$ cat src/rtl/ls_sched_pkg.sv
// ============================================================================
//  Module      : ls_sched_pkg
//  Description : Shared types and constants for the landscape-sampling
//                request scheduler (FSM state encoding, channel indices,
//                counter-width helper).
//  Revision    : 1.0 - initial release
// ============================================================================
`default_nettype none

package ls_sched_pkg;

  // Scheduler FSM states
  typedef enum logic [1:0] {
    IDLE  = 2'd0,
    PULSE = 2'd1,
    GAP   = 2'd2
  } state_t;

  // Channel indices into the {z, y, x} vectors
  localparam int CH_X = 0;
  localparam int CH_Y = 1;
  localparam int CH_Z = 2;
  localparam int N_CH = 3;

  // Width of the shared pulse/gap down-counter: must hold max(pw, gap)
  function automatic int cnt_width(input int pw, input int gap);
    int m;
    m = (pw > gap) ? pw : gap;
    return $clog2(m + 1);
  endfunction

endpackage

`default_nettype wire

$ cat src/rtl/ls_pend_slot.sv
// ============================================================================
//  Module      : ls_pend_slot
//  Description : One channel slot of the request scheduler. Detects rising
//                edges on the raw event input, holds at most one pending
//                event, ages it, and pulses drop for a coalesced or an
//                aged-out event.
//  Revision    : 1.0 - initial release
// ============================================================================
`default_nettype none

module ls_pend_slot #(
  parameter int age_max = 255,
  parameter int bit_age = $clog2(age_max + 1)
) (
  input  logic clk_main,
  input  logic rst_n,
  input  logic raw,
  input  logic grant,
  output logic pend,
  output logic drop
);

  localparam logic [bit_age-1:0] AGE_LIM = bit_age'(age_max);

  logic               r_prev;
  logic               r_pend;
  logic               r_drop;
  logic [bit_age-1:0] r_age;

  logic w_edge;
  logic w_expire;
  logic w_coalesce;

  // A rising edge is a new event; the previous level resets low so a raw
  // input already high out of reset counts as one event.
  assign w_edge = raw & ~r_prev;

  // Age expiry only applies to an event that is not being served this cycle.
  assign w_expire = r_pend & ~grant & (r_age == AGE_LIM);

  // A second event on an occupied, unserved slot is merged into the first.
  // At expiry the new edge instead refills the slot, so only one drop.
  assign w_coalesce = w_edge & r_pend & ~grant & ~w_expire;

  // Pending flag, age counter and drop pulse update
  always_ff @(posedge clk_main or negedge rst_n) begin
    if (!rst_n) begin
      r_prev <= 1'b0;
      r_pend <= 1'b0;
      r_drop <= 1'b0;
      r_age  <= '0;
    end else begin
      r_prev <= raw;
      r_drop <= w_coalesce | w_expire;
      if (w_edge) begin
        r_pend <= 1'b1;
        if (w_coalesce) begin
          // Slot keeps the original event and keeps aging it
          r_age <= r_age + 1'b1;
        end else begin
          // Fresh event: slot was empty, granted, or just expired
          r_age <= '0;
        end
      end else if (grant || w_expire) begin
        r_pend <= 1'b0;
        r_age  <= '0;
      end else if (r_pend) begin
        r_age <= r_age + 1'b1;
      end
    end
  end

  assign pend = r_pend;
  assign drop = r_drop;

endmodule

`default_nettype wire

$ cat src/rtl/ls_req_sched.sv
// ============================================================================
//  Module      : ls_req_sched
//  Description : Request scheduler for the landscape-sampling datapath.
//                Collects x/y/z spike events in single-entry slots and
//                issues them one at a time as fixed-width request pulses
//                separated by a minimum idle gap. z is held off while the
//                datapath is rewriting its output memory (busy).
//  Revision    : 1.0 - initial release
// ============================================================================
`default_nettype none

module ls_req_sched
  import ls_sched_pkg::*;
#(
  parameter int pw      = 4,
  parameter int gap     = 2,
  parameter int age_max = 255,
  parameter int bit_age = $clog2(age_max + 1)
) (
  input  logic       clk_main,
  input  logic       rst_n,
  input  logic       raw_x,
  input  logic       raw_y,
  input  logic       raw_z,
  input  logic       busy,
  output logic       request_x,
  output logic       request_y,
  output logic       request_z,
  output logic       drop_x,
  output logic       drop_y,
  output logic       drop_z,
  output logic [2:0] pend
);

  localparam int bit_cnt = cnt_width(pw, gap);

  // Counter reload values; the counter counts down to zero inclusive
  localparam logic [bit_cnt-1:0] CNT_PW  = bit_cnt'(pw - 1);
  localparam logic [bit_cnt-1:0] CNT_GAP = bit_cnt'(gap - 1);

  state_t             r_state;
  logic [bit_cnt-1:0] r_cnt;
  logic [N_CH-1:0]    r_req;
  logic               r_last_y;   // 1: y was the last x/y channel served

  logic [N_CH-1:0] w_raw;
  logic [N_CH-1:0] w_pend;
  logic [N_CH-1:0] w_drop;
  logic [N_CH-1:0] w_grant;
  logic            w_any;

  assign w_raw = {raw_z, raw_y, raw_x};

  // One pending slot per channel
  for (genvar i = 0; i < N_CH; i++) begin : g_slot
    ls_pend_slot #(
      .age_max (age_max),
      .bit_age (bit_age)
    ) u_slot (
      .clk_main (clk_main),
      .rst_n    (rst_n),
      .raw      (w_raw[i]),
      .grant    (w_grant[i]),
      .pend     (w_pend[i]),
      .drop     (w_drop[i])
    );
  end

  // Arbiter: grants only in IDLE; z first when the datapath is not busy,
  // then x/y with the tie going to whichever was not served last.
  always_comb begin
    w_grant = '0;
    if (r_state == IDLE) begin
      if (w_pend[CH_Z] && !busy) begin
        w_grant[CH_Z] = 1'b1;
      end else if (w_pend[CH_X] && w_pend[CH_Y]) begin
        if (r_last_y) begin
          w_grant[CH_X] = 1'b1;
        end else begin
          w_grant[CH_Y] = 1'b1;
        end
      end else if (w_pend[CH_X]) begin
        w_grant[CH_X] = 1'b1;
      end else if (w_pend[CH_Y]) begin
        w_grant[CH_Y] = 1'b1;
      end
    end
  end

  assign w_any = |w_grant;

  // Pulse/gap sequencer with registered request outputs. The pulse always
  // runs its full width once started; busy only affects new grants.
  always_ff @(posedge clk_main or negedge rst_n) begin
    if (!rst_n) begin
      r_state  <= IDLE;
      r_cnt    <= '0;
      r_req    <= '0;
      r_last_y <= 1'b1;
    end else begin
      case (r_state)
        IDLE: begin
          if (w_any) begin
            r_req   <= w_grant;
            r_cnt   <= CNT_PW;
            r_state <= PULSE;
            if (w_grant[CH_X]) begin
              r_last_y <= 1'b0;
            end else if (w_grant[CH_Y]) begin
              r_last_y <= 1'b1;
            end
          end
        end
        PULSE: begin
          if (r_cnt == '0) begin
            r_req <= '0;
            if (gap == 0) begin
              r_state <= IDLE;
            end else begin
              r_cnt   <= CNT_GAP;
              r_state <= GAP;
            end
          end else begin
            r_cnt <= r_cnt - 1'b1;
          end
        end
        GAP: begin
          if (r_cnt == '0) begin
            r_state <= IDLE;
          end else begin
            r_cnt <= r_cnt - 1'b1;
          end
        end
        default: begin
          r_state <= IDLE;
          r_req   <= '0;
          r_cnt   <= '0;
        end
      endcase
    end
  end

  assign request_x = r_req[CH_X];
  assign request_y = r_req[CH_Y];
  assign request_z = r_req[CH_Z];

  assign drop_x = w_drop[CH_X];
  assign drop_y = w_drop[CH_Y];
  assign drop_z = w_drop[CH_Z];

  assign pend = w_pend;

endmodule

`default_nettype wire

$ cat config.mk
export PLATFORM = ihp-sg13g2
export DESIGN_NAME = ls_req_sched
export DESIGN_NICKNAME = d
export VERILOG_FILES = /design/src/rtl/ls_sched_pkg.sv /design/src/rtl/ls_pend_slot.sv /design/src/rtl/ls_req_sched.sv
export SDC_FILE = /design/constraint.sdc
export NUM_CORES = 1
export LEC_CHECK = 0
export ABC_AREA = 1
export BUFFER_PORTS_ARGS = -buffer_cell sg13g2_buf_2
export CORE_ASPECT_RATIO = 1.25
export CORE_MARGIN = 20
export CORE_UTILIZATION = 50
export CTS_CLUSTER_DIAMETER = 50
export CTS_CLUSTER_SIZE = 7
export DETAILED_ROUTE_END_ITERATION = 6
export PLACE_DENSITY = 0.69
export SLEW_MARGIN = 20
export SYNTH_ARGS = -nofsm -noshare
export SYNTH_HDL_FRONTEND = slang
export SYNTH_SLANG_ARGS = --single-unit
$ cat constraint.sdc
create_clock -name clk_main -period 1.3 [get_ports clk_main]
set_clock_uncertainty 0.15 [all_clocks]
set_input_delay 0 -clock clk_main [delete_from_list [all_inputs] [get_ports clk_main]]
set_output_delay 0 -clock clk_main [all_outputs]
set_load 0.01 [all_outputs]
==> results of run 1 <==
logic make-up after synthesis:
family                 count (synthesis)  synth area share (%)
AND/OR/NAND/NOR                      127                 30.22
XOR/XNOR                               3                 1.199
buffers and inverters                 34                 5.295
flip-flops                            42                 56.64
AO/OA/AOI/OAI                         25                 6.641
per-stage QoR:
stage	worst slack (ns)	instances	power, uW	utilization [%]
3_5_place_dp	0.2072	248	3470	55.09
5_1_grt	0.1101	268	4264	58.65
4_1_cts	0.1782	268	4063	58.65
6_report	0.1616	268	4032	58.65
3_3_place_gp	0.2424	248	3444	55.09
2_1_floorplan	0.3236	231	3193	-
worst max-delay path, delay by kind of cell (launching register included):
kind / cells / cell delay (ns)
AO/OA/AOI/OAI: 1 / 0.11
buffers and inverters: 1 / 0.07
flip-flops: 1 / 0.24
AND/OR/NAND/NOR: 4 / 0.44
routing by layer:
| layer | part of all wire, % | GRT usage [%] |
|---|---|---|
| Metal5 | 0 | 0 |
| Metal4 | 1.5 | 0 |
| Metal3 | 43 | 7.250 |
| Metal2 | 55 | 12.94 |
state kept, by name (all words and copies together) (netlist names):
| register | cells |
|---|---|
| r_req | 3 |
| g_slot.u_slot.pend | 3 |
| g_slot.u_slot.r_age | 24 |
| r_last_y | 1 |
| g_slot.u_slot.drop | 3 |
| r_state | 2 |
| g_slot.u_slot.r_prev | 3 |
| r_cnt | 3 |
path summary, 6_finish.rpt:
path | endpoint | slack, ns | cells past startpoint
max | r_state[0] | 0.16 | 6
min | g_slot[1].u_slot.r_prev | 0.09 | 2
max reg2reg | r_state[0] | 0.16 | 6
min reg2reg | r_cnt[2] | 0.13 | 2
max in group asynchronous | g_slot[0].u_slot.pend | 0.39 | 4
min in group asynchronous | g_slot[1].u_slot.r_age[0] | 0.21 | 2
placed cells by master, fill, tap and decap left out, drive strengths merged:
cell type	netlist	routed
nand4	1	1
dfrbpq	42	42
nor2	29	29
inv	31	37
a22oi	2	2
nand3	7	7
o21ai	5	5
buf	3	29
nand2	60	60
nor2b	7	7
xor2	3	3
and2	2	2
nand3b	2	2
dlygate4sd3	0	5
nor3	8	8
nand2b	11	11
a21oi	18	18
power by group:
part	switching (uW)	total, uW	internal (uW)
Clock	305	573	268
Combinational	652	1080	428
Sequential	148	2380	2230
Total	1110	4030	2930
layout make-up:
cell class | instances | area, um^2
Fill cell | 372 | 2845
Clock inverter | 6 | 32.66
Sequential cell | 42 | 2058
Clock buffer | 9 | 130.6
Inverter | 31 | 170.6
Timing Repair Buffer | 25 | 261.3
Multi-Input combinational cell | 155 | 1383
cells in the mapped netlist:
master / instances / area [um^2]
a21oi_1: 16 / 145.2
nor2_1: 23 / 166.9
nand2_2: 11 / 119.8
nor2b_2: 2 / 25.40
and2_1: 2 / 18.14
nor2b_1: 5 / 45.36
nor3_2: 1 / 16.33
o21ai_1: 5 / 45.36
nand3_1: 7 / 63.50
inv_1: 30 / 163.3
inv_2: 1 / 7.258
a21oi_2: 2 / 29.03
dfrbpq_1: 42 / 2058
nand2_1: 49 / 355.6
xor2_1: 3 / 43.55
a22oi_1: 2 / 21.70
nand2b_1: 7 / 63.50
nand4_1: 1 / 10.89
buf_1: 3 / 21.77
nor2_2: 6 / 65.32
nand3b_1: 2 / 25.40
nor3_1: 7 / 63.50
nand2b_2: 4 / 58.06
repair_timing:
action | 4_1_cts | 5_1_grt
endpoints found under the hold margin | 25 | 0
hold buffers | 5 | 0
setup buffers | 0 | 0
setup endpoints to repair | 0 | 0
==> metrics.txt, run 1 <==
number of vias per cell 5.519; Seq/Total Area, Yosys 56.64%; VDD IR-drop max 12.61 mV; Netlist cell types 23; status finished, final reports clean; share of cells above drive strength 1 19.40%; GP Congestion 0.5019; initial antenna violation count 0; CTS H-Tree Depth 3; Fmax achieved 0.8784 GHz; Syn Area/Cell around 16 um^2; vias in the first global route between 1,000 and 1,500; Syn Std Cell Area 0.003632 mm^2; cell repeated most along the worst path nand2_1; first-pass GRT wire length 8164 um; hold crit path type primary input to register; Setup TNS 0 ns; CTS Buf Count 9; largest net degree at the start of global routing 9; Syn Nets 237; vias 1,479; flops & latches, synth 42; Hold Fails Final Rpt 0; synthesized instance count 231; RSZ-0062 raised after global routing false; max-slew violation count 0; Ys Warns 1; Routed Metal4 length 77 um; hold path start raw_y; detailed placement HPWL roughly 3800 um; TritonRoute pass-1 iters 4; crit path launch type register; Final Setup Violations 0; slew margin rel. 91.12%; Std-Cell Rows 24; crit path max fanout 5; Placed Area 0.003790 mm^2; Routed Metal2 length between 2000 and 3000 um; Critical Path Start r_state[0]; layout net count 270; num ports 15; Die Area 0.01573 mm^2; area of the core 0.006880 mm^2; routed wire length on Metal3 roughly 2200 um; worst-margin pin slew approximately 0.22 ns; post-route ant nets 0; Iteration-0 DRC Markers 64; chip width 116.2 um; Reg clk slew, reported paths 0.04 ns; Die H 135.3 um; DRC 0; total leakage power 0.1980 uW; Max Cap Viol 0; number of max-fanout violations in the final report 0; tap cell count 0; Tmin final 1.138 ns; Avg WL per Cell 18.75 um; Slowest-stage cell, CP dfrbpq_1; Global Route Usage Sum under 10%; antenna diode count 0; crit path kind register to register; clk sinks 42; Final period util between 80 and 90%; final instance area around 0.0040 mm^2; critical path cell sequence nand2b_2, nand2_1, nand2_1, nor2b_2, inv_1, o21ai_1; Critical Path AT 1.08 ns; Remaining Overflow, GRT 0; drt total wl 5024 um; clock root buffer buf_4; TritonCTS clock tree done; area grow syn2layout 11.09%; Worst-Skew Late Latency 0.23 ns; Initial Utilization between 50% and 60%; launch point of the worst reg-to-reg path r_state[0]; CP Capture Type register; cts repair resizes 0; CP max stage delay 0.24 ns; Max Buffers Root-to-Sink 2; P per Cell Area 999.2 mW/mm^2; CP Data Required Time 1.24 ns; final hold slack 0.08941 ns; port bufs 14
No activity file was read; power rests on OpenSTA's default activity.
==> inputs of run 2 (changes only) <==
- CORE_UTILIZATION: 50 -> 55
- PLACE_DENSITY: 0.69 -> 0.75
==> run 2 against run 1 <==
Compared with the run above:
- worst hold slack better by 0.0024 ns
- non-clock buffer count stayed put
- sequential share of layout area hardly changed
- final cell count stayed put
- largest power group unchanged
==> metrics.txt, run 2 (synthesized netlist as in run 1, its figures left out) <==
status finished, final reports clean (unchanged); number of vias per cell 5.407 (was 5.519); slew margin rel. 90.85% (was 91.12%); Setup TNS 0 ns (unchanged); worst-margin pin slew 0.2294 ns (was 0.2226 ns); Final period util 84.85% (was 87.57%); total power 4001 uW (was 4032 uW); hold crit path type primary input to register (unchanged); CP max stage delay 0.23 ns (was 0.24 ns); cts repair resizes 0 (unchanged); chip width 112.7 um (was 116.2 um); post-route ant nets 0 (unchanged); Initial Utilization 57.64% (was 52.80%); area grow syn2layout 11.14% (was 11.09%); critical path cell sequence nand2b_2, nand2_1, nand2_1, nor2b_2, inv_1, o21ai_1 (unchanged); first-pass GRT wire length 8301 um (was 8164 um); drt total wl 4980 um (was 5024 um); CTS H-Tree Depth 3 (unchanged); total leakage power 0.1633 uW (was 0.1980 uW); CP top delay family simple AND/OR/NAND/NOR gates (unchanged); most frequent cells in the layout 49 x nand2_1, 42 x dfrbpq_1, 36 x inv_1 (unchanged); Iteration-0 DRC Markers 43 (was 64); Tmin final 1.103 ns (was 1.138 ns); Max Buffers Root-to-Sink 2 (unchanged); CP Data Required Time 1.24 ns (about the same); share of cells above drive strength 1 19.78% (was 19.40%); max-slew violation count 0 (unchanged); final instance area 0.004037 mm^2 (was 0.004035 mm^2); max reg flops 24 (unchanged); largest net degree at the start of global routing 9 (unchanged); vias in the first global route 1,483 (was 1,490); CP Capture Type register (unchanged); number of max-fanout violations in the final report 0 (unchanged); Final Core Density 64.07% (was 58.65%); clock root buffer buf_4 (unchanged); Final Non-Filler Cells 268 (unchanged); Remaining Overflow, GRT 0 (unchanged); num ports 15 (unchanged); Critical Path AT 1.04 ns (was 1.08 ns); Placed Area 0.003792 mm^2 (was 0.003790 mm^2); TritonCTS clock tree done (unchanged); Slowest-stage cell, CP dfrbpq_1 (unchanged); dpl cells 248 (unchanged); clk sinks 42 (unchanged); Max Cap Viol 0 (unchanged); antenna diode count 0 (unchanged); detailed placement HPWL 3800 um (was 3780 um); crit path launch type register (unchanged); Fmax achieved 0.9065 GHz (was 0.8784 GHz); Reg clk slew, reported paths 0.04 ns (about the same); initial antenna violation count 0 (unchanged); port bufs 14 (unchanged); Final Setup Violations 0 (unchanged); Die H 130.9 um (was 135.3 um); layout net count 270 (unchanged); TritonRoute pass-1 iters 4 (unchanged); Avg WL per Cell 18.58 um (was 18.75 um); Hold Fails Final Rpt 0 (unchanged); DRC 0 (unchanged); vias 1,449 (was 1,479); cell repeated most along the worst path nand2_1 (unchanged); Die Area 0.01475 mm^2 (was 0.01573 mm^2); CTS Buf Count 9 (unchanged); register with the most flip-flops g_slot.u_slot.r_age (unchanged); Crit path buffers/inverters 1 (unchanged); crit path kind register to register (unchanged); crit path max fanout 5 (unchanged); tap cell count 0 (unchanged); GP Congestion 0.4710 (was 0.5019); most common cell after layout, fill and taps aside nand2_1 (unchanged); VDD IR-drop max 11.74 mV (was 12.61 mV); Global Route Usage Sum 5.041% (was 4.839%); Std-Cell Rows 23 (was 24); P per Cell Area 991.0 mW/mm^2 (was 999.2 mW/mm^2); Worst-Skew Late Latency 0.22 ns (was 0.23 ns); RSZ-0062 raised after global routing false (unchanged); area of the core 0.006301 mm^2 (was 0.006880 mm^2)
-- run 2: final cells by class --
cell class,count,area (um^2)
repair buffers,25,263.1
flip-flops and latches,42,2058
clock inverters,6,32.66
multi-input cells,155,1383
fillers,317,2264
inverters,31,170.6
clock buffers,9,130.6
-- run 2: what timing repair did --
| action | 4_1_cts | 5_1_grt |
|---|---|---|
| hold buffers | 5 | 0 |
| setup buffers | 0 | 0 |
| endpoints found under the hold margin | 20 | 0 |
-- run 2: routing by layer --
layer   up-vias  track usage [%]  wire length (um)
Metal1      824                -                 -
Metal2      605            13.61              2928
Metal3       20            7.274              1956
Metal4        0                0                96
Metal5        -                0                 0
-- run 2: report_power, final --
part | internal (uW) | switching (uW)
sequential | 2230 | 148
clock | 268 | 286
combinational | 428 | 639
-- run 2: path summary, 6_finish.rpt --
path	slack (ns)	startpoint	cells past startpoint	endpoint
setup / recovery	0.20	r_state[0]	6	r_state[0]
hold / removal	0.09	raw_y	2	g_slot[1].u_slot.r_prev
setup reg to reg	0.20	r_state[0]	6	r_state[0]
hold reg to reg	0.12	r_cnt[2]	2	r_cnt[2]
max in group asynchronous	0.49	rst_n	4	r_cnt[2]
min in group asynchronous	0.19	rst_n	2	g_slot[1].u_slot.r_age[5]
-- run 2: through the flow --
step           worst slack, ns  hold WS [ns]
2_1_floorplan           0.3236       -0.1178
3_3_place_gp            0.2472      -0.05068
3_5_place_dp            0.2215      -0.04801
4_1_cts                 0.2028       0.08511
5_1_grt                0.09892       0.07896
6_report                0.1969       0.09185
==> inputs of run 3 (changes only) <==
- CORE_UTILIZATION: 55 -> 53
- PLACE_DENSITY: 0.75 -> 0.76
- clock period: 1.3 -> 1 ns (I/O delays scaled with it)
==> run 3 against run 2 <==
Compared with the run above:
- the flow now finishes with violations (negative setup slack)
- total power up 43%
- combinational power up 78%
- maximum frequency up 6.1%
- sequential power up 30%
- worst hold slack worse by 0.021 ns
- non-clock buffer count up 49
- final cell count up 18%
- critical path type unchanged
- critical endpoint is now g_slot[2].u_slot.r_age[7]
- largest cell class unchanged
==> metrics.txt, run 3 (synthesized netlist as in run 1, its figures left out) <==
status finished, violations left (was finished, final reports clean); failing checks negative setup slack; CTS Buf Count 9 (unchanged); max reg flops 24 (unchanged); Max Cap Viol 0 (unchanged); Tmin final 1.039 ns (was 1.103 ns); Iteration-0 DRC Markers 59 (was 43); Placed Area 0.004062 mm^2 (was 0.003792 mm^2); Initial Utilization 56.89% (was 57.64%); Final Core Density 71.58% (was 64.07%); Reg clk slew, reported paths 0.04 ns (about the same); Final Setup Violations 16 (was 0); Die H 132.6 um (was 130.9 um); layout net count 319 (was 270); post-route setup slack -0.03942 ns (was 0.1969 ns); area grow syn2layout 25.82% (was 11.14%); max-slew violation count 0 (unchanged); slew margin rel. 92.71% (was 90.85%); TritonRoute pass-1 iters 4 (unchanged); drt total wl 5366 um (was 4980 um); Levels on crit path 6 (unchanged); crit path max fanout 3 (was 5); register with the most flip-flops g_slot.u_slot.r_age (unchanged); termination of the worst setup path g_slot[2].u_slot.r_age[7] (was r_state[0]); final instance area 0.004570 mm^2 (was 0.004037 mm^2); CP Capture Type register (unchanged); number of vias per cell 5.114 (was 5.407); Hold Fails Final Rpt 0 (unchanged); Global Route Usage Sum 5.409% (was 5.041%); Slowest-stage cell, CP dfrbpq_1 (unchanged); P per Cell Area 1252 mW/mm^2 (was 991.0 mW/mm^2); GP Congestion 0.4755 (was 0.4710); Avg WL per Cell 16.93 um (was 18.58 um); chip width 114.0 um (was 112.7 um); largest net degree at the start of global routing 9 (unchanged); Worst-Skew Late Latency 0.23 ns (was 0.22 ns); CP Data Required Time 0.96 ns (was 1.24 ns); num ports 15 (unchanged); TritonCTS clock tree done (unchanged); tap cell count 0 (unchanged); CP top delay family simple AND/OR/NAND/NOR gates (unchanged); antenna diode count 0 (unchanged); CTS H-Tree Depth 3 (unchanged); CP max stage delay 0.17 ns (was 0.23 ns); most common cell after layout, fill and taps aside buf_1 (was nand2_1); Max Buffers Root-to-Sink 2 (unchanged); Die Area 0.01512 mm^2 (was 0.01475 mm^2); cell repeated most along the worst path nand2_2 (was nand2_1); Final period util 103.9% (was 84.85%); clk sinks 42 (unchanged); most frequent cells in the layout 51 x buf_1, 36 x nand2_1, 36 x dfrbpq_1 (was 49 x nand2_1, 42 x dfrbpq_1, 36 x inv_1); r2r setup slk -0.04 ns (was 0.20 ns); DRC 0 (unchanged); final hold slack 0.07061 ns (was 0.09185 ns); port bufs 14 (unchanged); total power 5721 uW (was 4001 uW); crit path launch type register (unchanged); Critical Path Start g_slot[2].u_slot.r_prev (was r_state[0]); VDD IR-drop max 14.72 mV (was 11.74 mV); hold crit path type primary input to register (unchanged); area of the core 0.006385 mm^2 (was 0.006301 mm^2); Critical Path AT 1.00 ns (was 1.04 ns); share of cells above drive strength 1 30.28% (was 19.78%); Remaining Overflow, GRT 0 (unchanged); Fmax achieved 0.9621 GHz (was 0.9065 GHz); total leakage power 0.1428 uW (was 0.1633 uW); worst-margin pin slew 0.1828 ns (was 0.2294 ns); first-pass GRT wire length 8877 um (was 8301 um); vias 1,621 (was 1,449); detailed placement HPWL 3869 um (was 3800 um); RSZ-0062 raised after global routing true (was false); initial antenna violation count 0 (unchanged); vias in the first global route 1,602 (was 1,483); Crit path buffers/inverters 0 (was 1); Worst R2R End g_slot[2].u_slot.r_age[7] (was r_state[0]); Place WS -0.05144 ns (was 0.2215 ns); crit path kind register to register (unchanged); post-route ant nets 0 (unchanged); launch point of the worst reg-to-reg path g_slot[2].u_slot.r_prev (was r_state[0]); clock root buffer buf_4 (unchanged); r2r worst-path depth 6 (unchanged); Std-Cell Rows 23 (unchanged); critical path cell sequence nand2b_2, nand2_2, nand3_1, nor2_2, nand2_2, a21oi_2 (was nand2b_2, nand2_1, nand2_1, nor2b_2, inv_1, o21ai_1); number of max-fanout violations in the final report 0 (unchanged)
run 3: cell count changes in the layout (fill, tap and decap cells not counted), sizes merged:
cell  previous run  this run
buf             29        78
run 3: routing by layer:
layer | share of wire [%] | wire length [um] | track usage, %
Metal5 | 0 | 0 | 0
Metal4 | 1.8 | 97 | 0
Metal3 | 39 | 2104 | 7.884
Metal2 | 59 | 3164 | 14.45
run 3: metrics by stage:
step	std cells	TNS, ns
floorplan	231	0
global route	317	-2.175
CTS	312	-0.05434
global placement	284	-0.1413
finish	317	-0.2704
detailed placement	284	-0.2827
run 3: worst min path at each step:
| stage | from | end | slack [ns] | depth (start not counted) |
|---|---|---|---|---|
| after global placement | raw_x | g_slot[0].u_slot.r_prev | -0.05 | 1 |
| after CTS | busy | r_req[1] | 0.07 | 7 |
| after global routing | raw_x | g_slot[0].u_slot.r_prev | 0.07 | 2 |
| after detailed placement | raw_y | g_slot[1].u_slot.r_prev | -0.05 | 1 |
| after floorplan | raw_x | g_slot[0].u_slot.r_prev | -0.12 | 0 |
| final | busy | r_cnt[2] | 0.07 | 7 |
run 3: power by group:
part | total (uW) | switching (uW) | internal [uW]
sequential | 3100 | 176 | 2920
combinational | 1900 | 1080 | 818
clock | 726 | 378 | 348
total | 5720 | 1630 | 4090
run 3: tightest hold or removal path, cell delays in order:
cell	delay [ns]
buf_2	0.06
inv_1	0.05
nand2_2	0.05
nand2_2	0.05
nor3_2	0.05
nor2_2	0.09
a21oi_2	0.06
run 3: cell type report:
class                           count  area, um^2
Clock buffer                        9       130.6
Timing Repair Buffer               74       629.6
Inverter                           31       185.1
Fill cell                         293        1814
Clock inverter                      6       32.66
Multi-Input combinational cell    155        1524
Sequential cell                    42        2068
run 3: repair_timing:
| action | in CTS | in global routing |
|---|---|---|
| hold buffers | 5 | 0 |
| resized for setup | 15 | 30 |
| setup endpoints to repair | 22 | 34 |
| endpoints found under the hold margin | 20 | 0 |
| pin swaps | 12 | 9 |
| setup buffers | 8 | 6 |
